**config.mk**
```make
export PLATFORM = ihp-sg13g2
export DESIGN_NAME = dac_spi_tx
export DESIGN_NICKNAME = d
export VERILOG_FILES = /design/src/rtl/dac_spi_tx.sv
export SDC_FILE = /design/constraint.sdc
export NUM_CORES = 1
export LEC_CHECK = 0
export BUFFER_PORTS_ARGS = -buffer_cell sg13g2_buf_1
export CAP_MARGIN = 15
export CORE_MARGIN = 24
export CORE_UTILIZATION = 63
export CTS_CLUSTER_SIZE = 8
export DETAILED_ROUTE_END_ITERATION = 6
export PLACE_DENSITY = 0.88
export SYNTH_ARGS = -nofsm -noshare
export SYNTH_HDL_FRONTEND = slang
export SYNTH_SLANG_ARGS = --single-unit
```
**constraint.sdc**
```tcl
create_clock -name sys_clk -period 2.18 [get_ports sys_clk]
set_input_delay 0.218 -clock sys_clk [delete_from_list [all_inputs] [get_ports sys_clk]]
set_output_delay 0.218 -clock sys_clk [all_outputs]
set_load 0.005 [all_outputs]
```
**src/rtl/dac_spi_tx.sv**
```systemverilog
// -----------------------------------------------------------------------------
// dac_spi_tx
//
// Serialises the 8-bit DDS waveform sample to an external SPI DAC, one 16-bit
// frame per sample period. A free-running sample timer sets the output rate.
// On each timer tick the current sample is captured (when enabled) and shifted
// out MSB first as {CTRL_BITS, sample, 4'b0000}.
//
// A frame lasts 34*CLK_DIV cycles and goes through these phases:
//   SETUP    (1 half-period)   cs_n low, first bit on din
//   SHIFT_HI (16 half-periods) sclk high, the DAC samples din
//   SHIFT_LO (16 half-periods) sclk low, the next bit is presented
//   HOLD     (1 half-period)   cs_n high before returning to IDLE
//
// Parameters:
//   CLK_DIV     sys_clk cycles per dac_sclk half-period (1..255)
//   SAMPLE_DIV  sys_clk cycles per sample tick (>= 34*CLK_DIV+1 to avoid overrun)
//   CTRL_BITS   DAC command nibble, sent in frame bits [15:12]
//
// Ports:
//   sys_clk    in   system clock
//   sys_rst_n  in   asynchronous active-low reset
//   enable     in   1 = start a frame on each sample tick
//   data_in    in   [7:0] DDS sample, captured only at a tick
//   dac_cs_n   out  DAC chip select, active low
//   dac_sclk   out  DAC serial clock, idles low
//   dac_din    out  DAC serial data, MSB first
//   busy       out  high from frame capture until return to IDLE
//   overrun    out  one-cycle pulse when an enabled tick is dropped while busy
// -----------------------------------------------------------------------------
module dac_spi_tx #(
  parameter int unsigned CLK_DIV    = 2,
  parameter int unsigned SAMPLE_DIV = 100,
  parameter logic [3:0]  CTRL_BITS  = 4'b0000
) (
  input  logic       sys_clk,
  input  logic       sys_rst_n,
  input  logic       enable,
  input  logic [7:0] data_in,
  output logic       dac_cs_n,
  output logic       dac_sclk,
  output logic       dac_din,
  output logic       busy,
  output logic       overrun
);

  localparam int unsigned       TICK_W    = (SAMPLE_DIV > 1) ? $clog2(SAMPLE_DIV) : 1;
  localparam logic [TICK_W-1:0] TICK_LAST = TICK_W'(SAMPLE_DIV - 1);
  localparam logic [7:0]        DIV_LAST  = 8'(CLK_DIV - 1);

  localparam logic [2:0] IDLE     = 3'd0;
  localparam logic [2:0] SETUP    = 3'd1;
  localparam logic [2:0] SHIFT_HI = 3'd2;
  localparam logic [2:0] SHIFT_LO = 3'd3;
  localparam logic [2:0] HOLD     = 3'd4;

  logic [TICK_W-1:0] tick_cnt;
  logic              tick;
  logic [7:0]        div_cnt;
  logic              phase_end;
  logic [4:0]        bit_cnt;
  logic [15:0]       shift_reg;
  logic [2:0]        state;

  assign tick      = (tick_cnt == TICK_LAST);
  assign phase_end = (div_cnt == DIV_LAST);

  // Sample timer: free-running, independent of enable and of the frame FSM.
  // NOTE: every register here uses non-blocking assignments so that all state
  // updates on a clock edge see the pre-edge values; blocking assignments in
  // clocked blocks create order-dependent simulation/synthesis mismatches.
  always_ff @(posedge sys_clk or negedge sys_rst_n) begin
    if (!sys_rst_n) begin
      tick_cnt <= '0;
    end else if (tick) begin
      tick_cnt <= '0;
    end else begin
      tick_cnt <= tick_cnt + 1'b1;
    end
  end

  // Frame FSM. Outputs are set on the transition into each state, so every
  // pin comes straight from a flop and cannot glitch.
  // NOTE: the shift register and counters are ordinary flops, not a memory,
  // so they are cleared by the async reset along with the pins; this keeps a
  // frame aborted by reset from leaking stale bits into the next one.
  always_ff @(posedge sys_clk or negedge sys_rst_n) begin
    if (!sys_rst_n) begin
      state     <= IDLE;
      div_cnt   <= '0;
      bit_cnt   <= '0;
      shift_reg <= '0;
      dac_cs_n  <= 1'b1;
      dac_sclk  <= 1'b0;
      dac_din   <= 1'b0;
      busy      <= 1'b0;
      overrun   <= 1'b0;
    end else begin
      // A tick that arrives while a frame is in flight is dropped, never queued.
      overrun <= tick && enable && (state != IDLE);

      // Every state change happens on phase_end, so wrapping here also gives
      // a fresh half-period count on each state entry.
      div_cnt <= phase_end ? 8'd0 : div_cnt + 8'd1;

      case (state)
        IDLE: begin
          div_cnt <= 8'd0;
          if (tick && enable) begin
            state     <= SETUP;
            shift_reg <= {CTRL_BITS, data_in, 4'b0000};
            bit_cnt   <= 5'd0;
            busy      <= 1'b1;
            dac_cs_n  <= 1'b0;
            dac_sclk  <= 1'b0;
            dac_din   <= CTRL_BITS[3];
          end
        end

        SETUP: begin
          if (phase_end) begin
            state    <= SHIFT_HI;
            dac_sclk <= 1'b1;
          end
        end

        SHIFT_HI: begin
          if (phase_end) begin
            // Falling edge: advance to the next bit so din settles a full
            // half-period before the next rising edge.
            state     <= SHIFT_LO;
            dac_sclk  <= 1'b0;
            bit_cnt   <= bit_cnt + 5'd1;
            shift_reg <= {shift_reg[14:0], 1'b0};
            dac_din   <= shift_reg[14];
          end
        end

        SHIFT_LO: begin
          if (phase_end) begin
            if (bit_cnt == 5'd16) begin
              state    <= HOLD;
              dac_cs_n <= 1'b1;
              dac_din  <= 1'b0;
            end else begin
              state    <= SHIFT_HI;
              dac_sclk <= 1'b1;
            end
          end
        end

        HOLD: begin
          if (phase_end) begin
            state <= IDLE;
            busy  <= 1'b0;
          end
        end

        default: begin
          state    <= IDLE;
          dac_cs_n <= 1'b1;
          dac_sclk <= 1'b0;
          dac_din  <= 1'b0;
          busy     <= 1'b0;
        end
      endcase
    end
  end

endmodule
```
==> impl_metrics.json, run 1 <==
{
  "clkSinkCount": 39,
  "clock_latency_ns": 0.22,
  "hold_buffers": 0,
  "die_area_um2": 15300,
  "yosysSeqAreaShare_pct": 53.2,
  "ant_nets": 0,
  "seq_area_um2": 1910,
  "status": "finished clean",
  "finClkSkew_ns": 0.00472,
  "synthTopCellsByArea": "dfrbpq_1 53%, mux2_1 9.1%, nor2_1 3.0%, nand3_1 3.0%, a21oi_1 2.5%",
  "worstSetupStartpointType": "flip-flop",
  "grt_pass1_vias": 1516,
  "grt_overflow": 0,
  "syn_inst": 197,
  "fin_setup_tns_ns": 0,
  "clk_pin_slew_ns": 0.04,
  "clockRootBuffer": "buf_4",
  "std_cell_rows": 19,
  "pin_count": 16,
  "max-slew-margin-rel_pct": 87.3,
  "postSynthAreaPerCell_um2": 18.2,
  "antenna_found_initial": 0,
  "netlist_area_um2": 3590,
  "core_um2": 5410,
  "area_growth_pct": 7.22,
  "start_util_pct": 66.4,
  "synth_most_common_cell": "dfrbpq_1",
  "end_kind": "flip-flop",
  "cts_resized": 0,
  "ys_top_cells_by_count": "39 x dfrbpq_1, 18 x mux2_1, 15 x nor2_1, 12 x nand2_1, 12 x nand3_1",
  "pre_cts_slack_ns": 0.608,
  "placed_cell_area_um2": 3720,
  "worst_slack_ns": 0.591,
  "die_y_um": 124,
  "fill_cells": 250,
  "path_cells": "or4_1, nor4_2, a22oi_1, buf_1, mux2_1",
  "n_tap_cell": 0,
  "cts_setup_buffers": 0,
  "routed_wl_um": 5900,
  "drive_gt1_share_pct": 4.44,
  "topRoutingLayerUsed": "Metal4",
  "drt_iter0_drc": 130,
  "critical-path-max-stage-delay_ns": 0.31,
  "wl_metal2_um": 3150,
  "first_pass_iters": 4,
  "leakage_nw": 117,
  "multiInputGateArea_um2": 1560,
  "vias_per_cell": 6.79,
  "via_count": 1527,
  "ir_drop_v": 0.00156,
  "finalInstanceArea_um2": 3850,
  "holdWs_ns": 0.248,
  "portBuffers": 15,
  "crit_family": "simple AND/OR/NAND/NOR gates",
  "drv_fanout": 0,
  "drt_drc_violations_left": 0,
  "post-route-min-period_ns": 1.59,
  "clockBufferDepth": 2,
  "ys.flop_type": "dfrbpq_1",
  "fmax_mhz": 629,
  "grt_first_pass_wirelength_um": 9510,
  "cts_made_buffers": 9,
  "grt_usage_pct": 5.51,
  "yosysUniqueCellTypes": 28,
  "critPathBufInv": 1,
  "setup_violations": 0,
  "cap_violations": 0,
  "synth_top_area_share_pct": 53.2,
  "synth_fp_nets": 208,
  "nets": 237,
  "worst_ep_required_time_ns": 2.28,
  "final.period_utilization_pct": 72.9,
  "wl_metal3_um": 2440,
  "synth_seq_cells": 39,
  "rsz0062_at_grt": "false",
  "h-tree-depth": 3,
  "grt_start_max_net_pins": 9,
  "worst_hold_path_type": "in2reg",
  "cp_max_fo": 7,
  "gp_congestion": 0.479,
  "crit_path_top_delay_cell": "or4_1",
  "wl_metal4_um": 308,
  "cts_tree": "built",
  "n_antenna_cell": 0,
  "arrival_ns": 1.69,
  "drt-wirelength-per-cell_um": 26.2,
  "worstMarginPinSlew_ns": 0.319,
  "synth_largest_area_cell": "dfrbpq_1",
  "critPathKind": "reg2reg",
  "die_w_um": 124,
  "drv_slew": 0,
  "dpl.hpwl_um": 4540,
  "yosysWarnings": 1,
  "hold_viol": 0,
  "p_per_area_nw_per_um2": 327,
  "largest_reg_flops": 11
}
cell families after synthesis:
| logic type | after synthesis | share of synthesized area (%) |
|---|---|---|
| AO/OA/AOI/OAI | 30 | 8.68 |
| XOR/XNOR | 10 | 4.04 |
| buffers and inverters | 19 | 3.48 |
| flip-flops | 39 | 53.2 |
| multiplexers | 18 | 9.09 |
| AND/OR/NAND/NOR | 81 | 21.5 |
tightest hold or removal path: cells and delay by family:
kind,cells,cell delay (ns)
buffers and inverters,1,0.05
and+or+nand+nor,1,0.06
muxes,1,0.10
layer usage:
metal	GRT usage [%]	vias up
Metal3	7.71	58
Metal5	0	-
Metal1	-	786
Metal2	15.2	683
Metal4	0	0
path summary, 6_finish.rpt:
kind,slack (ns),from,to,cells after the start
min in group asynchronous,0.28,sys_rst_n,dac_sclk$_DFFE_PN0P_,1
max in group asynchronous,1.36,sys_rst_n,shift_reg[8]$_DFFE_PN0P_,3
setup / recovery,0.59,div_cnt[4]$_DFF_PN0_,shift_reg[6]$_DFFE_PN0P_,5
hold / removal,0.25,data_in[0],shift_reg[4]$_DFFE_PN0P_,3
hold reg to reg,0.29,tick_cnt[0]$_DFF_PN0_,tick_cnt[0]$_DFF_PN0_,1
setup reg to reg,0.59,div_cnt[4]$_DFF_PN0_,shift_reg[6]$_DFFE_PN0P_,5
power by group:
part           switching (W)  internal (W)
combinational      0.0000108    0.00000437
sequential                 0      0.000941
clock               0.000152      0.000152
total               0.000163       0.00110
cells in the final DEF, fill, tap and decap left out, drive strengths merged, types with 8 or more instances in the layout:
cell | netlist | layout
a21oi | 10 | 10
buf | 8 | 35
dfrbpq | 39 | 39
inv | 11 | 12
mux2 | 18 | 18
nand2 | 12 | 12
nand3 | 12 | 12
nor2 | 15 | 15
o21ai | 8 | 8
through the flow:
stage,util [%],power [W],cells
2_1_floorplan,-,0.000953,197
3_3_place_gp,68.7,0.000966,215
3_5_place_dp,68.7,0.000967,215
4_1_cts,71.2,0.00127,225
5_1_grt,71.2,0.00130,225
6_report,71.2,0.00126,225
final cells by class:
| type | count | area share [%] |
|---|---|---|
| inverters | 11 | 1.55 |
| flip-flops and latches | 39 | 49.6 |
| clock buffers | 9 | 3.39 |
| clock inverters | 1 | 0.141 |
| multi-input cells | 139 | 40.4 |
| repair buffers | 26 | 4.90 |
Note: power is estimated with default switching activity, not from simulation.
==> inputs of run 2 (changes only) <==
CORE_UTILIZATION = 59   (was 63)
PLACE_DENSITY = 0.83   (was 0.88)
clock period = 1.56 ns   (was 2.18 ns; I/O delays follow)
==> run 2 against run 1 <==
Net effect: combinational power grew 40%; via count is 0.46% lower; highest routed layer is now Metal5; die area rose by 4.1%; wire length shrank 4.3%; hold slack got worse by 0.060 ns; clock skew about the same; critical path type unchanged; total power up 40%.
==> impl_metrics.json, run 2 (synthesis gave the netlist of run 1 again) <==
{
  "status": "finished clean",
  "cp_max_fo": 6,
  "first_pass_iters": 5,
  "finClkSkew_ns": 0.00476,
  "p_sw_share_pct": 12.8,
  "largest_reg_flops": 11,
  "dpl.cell_count": 220,
  "drt_drc_violations_left": 0,
  "vias_per_cell": 6.61,
  "hold_buffers": 0,
  "std_cell_rows": 19,
  "r2r_start": "tick_cnt[3]$_DFF_PN0_",
  "clkSinkCount": 39,
  "mostFrequentLayoutCells": "39 x dfrbpq_1, 31 x buf_1, 18 x mux2_1, 15 x nor2_1",
  "r2r_end": "shift_reg[9]$_DFFE_PN0P_",
  "arrival_ns": 1.36,
  "grt_start_max_net_pins": 9,
  "cts_tree": "built",
  "via_count": 1520,
  "final.period_utilization_pct": 80.9,
  "reg2regPathDepth": 5,
  "grt_usage_pct": 5.38,
  "h-tree-depth": 3,
  "setup_violations": 0,
  "drt-wirelength-per-cell_um": 24.5,
  "pin_count": 16,
  "post-route-min-period_ns": 1.26,
  "cap_violations": 0,
  "rsz0062_at_grt": "false",
  "die_area_um2": 15900,
  "clock_latency_ns": 0.22,
  "seq_power_share_pct": 74.7,
  "clk_pin_slew_ns": 0.04,
  "worst_slack_ns": 0.297,
  "pre_cts_slack_ns": 0.318,
  "mostFrequentLayoutCell": "dfrbpq_1",
  "drv_slew": 0,
  "hold_viol": 0,
  "pwr-share-comb_pct": 1.2,
  "die_y_um": 126,
  "cts_resized": 0,
  "drv_fanout": 0,
  "start_util_pct": 64.3,
  "leakage_nw": 130,
  "n_antenna_cell": 0,
  "dpl.hpwl_um": 4250,
  "core_um2": 5580,
  "grt_overflow": 0,
  "grt_first_pass_wirelength_um": 9510,
  "fmax_mhz": 792,
  "n_tap_cell": 0,
  "grt_pass1_vias": 1597,
  "worst_ep_required_time_ns": 1.66,
  "worst_hold_path_type": "in2reg",
  "min_from": "data_in[0]",
  "antenna_found_initial": 0,
  "power.switching_w": 0.000225,
  "fin_cells": 230,
  "portBuffers": 15,
  "clockRootBuffer": "buf_4",
  "p_per_area_nw_per_um2": 453,
  "gp_congestion": 0.483,
  "fill_cells": 247,
  "critPathKind": "reg2reg",
  "cts_made_buffers": 9,
  "reg2reg_setup_slack_ns": 0.30,
  "fin_setup_tns_ns": 0,
  "routed_wl_um": 5640,
  "die_w_um": 126,
  "ant_nets": 0,
  "nets": 242,
  "worstSetupStartpointType": "flip-flop",
  "cts_setup_buffers": 0,
  "max-slew-margin-rel_pct": 88.5,
  "ir_drop_v": 0.00392,
  "drive_gt1_share_pct": 4.35,
  "end_kind": "flip-flop",
  "drt_iter0_drc": 113,
  "clockBufferDepth": 2,
  "clockPowerShare_pct": 24.1,
  "area_growth_pct": 8.23,
  "hold_path_end": "shift_reg[4]$_DFFE_PN0P_",
  "min_delay_path_depth": 3,
  "p_int_w": 0.00154,
  "worstMarginPinSlew_ns": 0.289
}
[run 2: layer usage]
metal | wire (µm) | vias to the layer above | part of all wire (%) | track usage [%]
Metal5 | 25 | - | 0.44 | 0
Metal4 | 324 | 4 | 5.7 | 0.234
Metal3 | 2460 | 58 | 44 | 8.23
Metal2 | 2830 | 662 | 50 | 13.7
Metal1 | - | 796 | - | -
[run 2: how the worst max path moves through the flow]
stage                                      from                        end  slack, ns
after floorplan            div_cnt[4]$_DFF_PN0_  shift_reg[10]$_DFFE_PN0P_       0.37
after CTS                 tick_cnt[3]$_DFF_PN0_  shift_reg[11]$_DFFE_PN0P_       0.31
after global routing      tick_cnt[3]$_DFF_PN0_   shift_reg[8]$_DFFE_PN0P_       0.20
after global placement     div_cnt[4]$_DFF_PN0_       state[2]$_DFFE_PN0P_       0.38
after detailed placement   div_cnt[4]$_DFF_PN0_        dac_din$_DFFE_PN0P_       0.32
final                     tick_cnt[3]$_DFF_PN0_   shift_reg[9]$_DFFE_PN0P_       0.30
[run 2: stage by stage]
| stage | hold slack (ns) | power, W | util, % | cell area [µm²] |
|---|---|---|---|---|
| 6_report | 0.188 | 0.00176 | 69.6 | 3890 |
| 4_1_cts | 0.180 | 0.00177 | 69.6 | 3890 |
| 3_3_place_gp | 0.266 | 0.00135 | 67.2 | 3750 |
| 2_1_floorplan | 0.253 | 0.00133 | - | 3590 |
| 3_5_place_dp | 0.273 | 0.00135 | 67.2 | 3750 |
| 5_1_grt | 0.180 | 0.00180 | 69.6 | 3890 |
[run 2: layout make-up]
cell class | instances | area (µm²) | share of cell area, %
repair buffers | 31 | 225 | 5.79
clock inverters | 1 | 5.44 | 0.140
multi-input cells | 139 | 1560 | 40.0
flip-flops and latches | 39 | 1910 | 49.1
clock buffers | 9 | 131 | 3.36
inverters | 11 | 59.9 | 1.54
[run 2: power by group through the flow]
stage	combinational, W	clock, W	sequential (W)
floorplan	0.000000530	0	0.00133
global placement	0.0000210	0	0.00133
detailed placement	0.0000218	0	0.00133
CTS	0.0000219	0.000434	0.00132
global route	0.0000242	0.000466	0.00131
finish	0.0000211	0.000424	0.00132
[run 2: critical path, stage by stage (launching register included)]
cell	delay [ns]
dfrbpq_1	0.21
nor2_1	0.18
and4_1	0.28
a22oi_1	0.14
buf_1	0.17
mux2_1	0.16
==> inputs of run 3 (changes only) <==
CORE_UTILIZATION = 53   (was 59)
PLACE_DENSITY = 0.79   (was 0.83)
clock period = 1.05 ns   (was 1.56 ns; I/O delays follow)
==> run 3 against run 2 <==
Net effect: worst setup slack got worse by 0.33 ns; critical path depth did not move; first-iteration DRC count grew 9.7%; sequential cell count did not move; count of clock-buffer cells in the layout grew 6; hold slack lost 0.030 ns; final area rose by 9.6%; the run now ends with setup timing unresolved; via count rose by 4.1%.
==> impl_metrics.json, run 3 (synthesis gave the netlist of run 1 again) <==
{
  "area_growth_pct": 18.6,
  "nets": 272,
  "final.period_utilization_pct": 103,
  "die_area_um2": 17000,
  "drt_drc_violations_left": 0,
  "arrival_ns": 1.19,
  "grt_first_pass_wirelength_um": 10000,
  "r2r_start": "div_cnt[5]$_DFF_PN0_",
  "cap_violations": 0,
  "worstMarginPinSlew_ns": 0.214,
  "r2r_end": "bit_cnt[1]$_DFFE_PN0P_",
  "h-tree-depth": 3,
  "drt_iter0_drc": 124,
  "pin_count": 16,
  "cp_max_fo": 6,
  "mostFrequentLayoutCell": "buf_1",
  "cts_made_buffers": 9,
  "core_um2": 6520,
  "n_tap_cell": 0,
  "p_total_w": 0.00271,
  "grt_start_max_net_pins": 9,
  "cts_tree": "built",
  "worstSetupStartpointType": "flip-flop",
  "fin_cells": 266,
  "drt-wirelength-per-cell_um": 22.5,
  "portBuffers": 15,
  "rsz0062_at_grt": "true",
  "reg2reg_setup_slack_ns": -0.03,
  "fmax_mhz": 922,
  "placed_cell_area_um2": 4000,
  "grt_usage_pct": 5.08,
  "drv_slew": 0,
  "max-slew-margin-rel_pct": 91.5,
  "antenna_found_initial": 0,
  "first_pass_iters": 4,
  "die_w_um": 130,
  "drv_fanout": 0,
  "crit_end": "bit_cnt[1]$_DFFE_PN0P_",
  "clk_pin_slew_ns": 0.04,
  "leakage_nw": 165,
  "startpoint": "div_cnt[5]$_DFF_PN0_",
  "clockBufferDepth": 2,
  "grt_overflow": 0,
  "n_antenna_cell": 0,
  "clockRootBuffer": "buf_4",
  "status": "finished with violations",
  "clkSinkCount": 39,
  "worst_slack_ns": -0.0346,
  "routed_wl_um": 6000,
  "largest_reg_flops": 11,
  "hold_viol": 0,
  "vias_per_cell": 5.95,
  "p_per_area_nw_per_um2": 635,
  "post-route-min-period_ns": 1.08,
  "hold_buffers": 0,
  "worst_hold_path_type": "in2reg",
  "critPathKind": "reg2reg",
  "clock_latency_ns": 0.22,
  "ant_nets": 0,
  "dpl.hpwl_um": 4630,
  "ir_drop_v": 0.00398,
  "violations": "setup timing",
  "mostFrequentLayoutCells": "54 x buf_1, 38 x dfrbpq_1, 18 x mux2_1, 14 x nor2_1",
  "gp_congestion": 0.456,
  "grt_pass1_vias": 1678,
  "finClkSkew_ns": 0.00548,
  "end_kind": "flip-flop",
  "dpl.cell_count": 248,
  "worst_ep_required_time_ns": 1.16,
  "start_util_pct": 55.1,
  "via_count": 1582,
  "std_cell_rows": 21,
  "drive_gt1_share_pct": 11.7,
  "setup_violations": 11,
  "holdWs_ns": 0.158,
  "die_y_um": 130,
  "finalInstanceArea_um2": 4260,
  "reg2regPathDepth": 5
}
-- run 3: timing repair --
action	4_1_cts	5_1_grt
pin swaps	4	7
setup endpoints to repair	14	24
setup buffers	2	0
gates resized for setup	6	5
-- run 3: worst min path at each step --
stage | startpoint | to | depth (start not counted)
global route | data_in[0] | shift_reg[4]$_DFFE_PN0P_ | 3
finish | data_in[0] | shift_reg[4]$_DFFE_PN0P_ | 3
CTS | data_in[0] | shift_reg[4]$_DFFE_PN0P_ | 3
floorplan | sys_rst_n | bit_cnt[0]$_DFFE_PN0P_ | 0
global placement | tick_cnt[0]$_DFF_PN0_ | tick_cnt[0]$_DFF_PN0_ | 1
detailed placement | tick_cnt[0]$_DFF_PN0_ | tick_cnt[0]$_DFF_PN0_ | 1
-- run 3: stage by stage --
step	util (%)	setup TNS [ns]	setup WS, ns
after floorplan	-	-1.22	-0.127
after global placement	61.5	-0.00734	-0.00734
after detailed placement	61.5	-0.198	-0.0630
after CTS	65.1	-0.211	-0.0295
after global routing	65.4	-1.97	-0.116
final	65.4	-0.213	-0.0346
-- run 3: report_power, final --
part	total (W)	internal, W	switching [W]
Sequential	0.00195	0.00195	0
Combinational	0.0000327	0.00000999	0.0000226
Clock	0.000720	0.000381	0.000339
Total	0.00271	0.00234	0.000362
-- run 3: per-layer routing --
metal | GRT usage [%] | vias to the layer above | wire length (µm)
Metal4 | 0 | 0 | 137
Metal1 | - | 866 | -
Metal2 | 13.5 | 691 | 3380
Metal3 | 7.53 | 25 | 2480
Metal5 | 0 | - | 0
-- run 3: layout make-up --
cell class / instances / area [µm²]
fillers: 318 / 2250
inverters: 11 / 59.9
clock buffers: 15 / 174
flip-flops and latches: 39 / 1910
multi-input cells: 139 / 1610
clock inverters: 1 / 5.44
repair buffers: 61 / 497
-- run 3: worst max-delay path, stage by stage, from the launching register on --
cell and delay [ns]:
dfrbpq_1 0.18, or4_1 0.25, nor4_2 0.12, buf_1 0.16, a221oi_1 0.10, or3_1 0.16
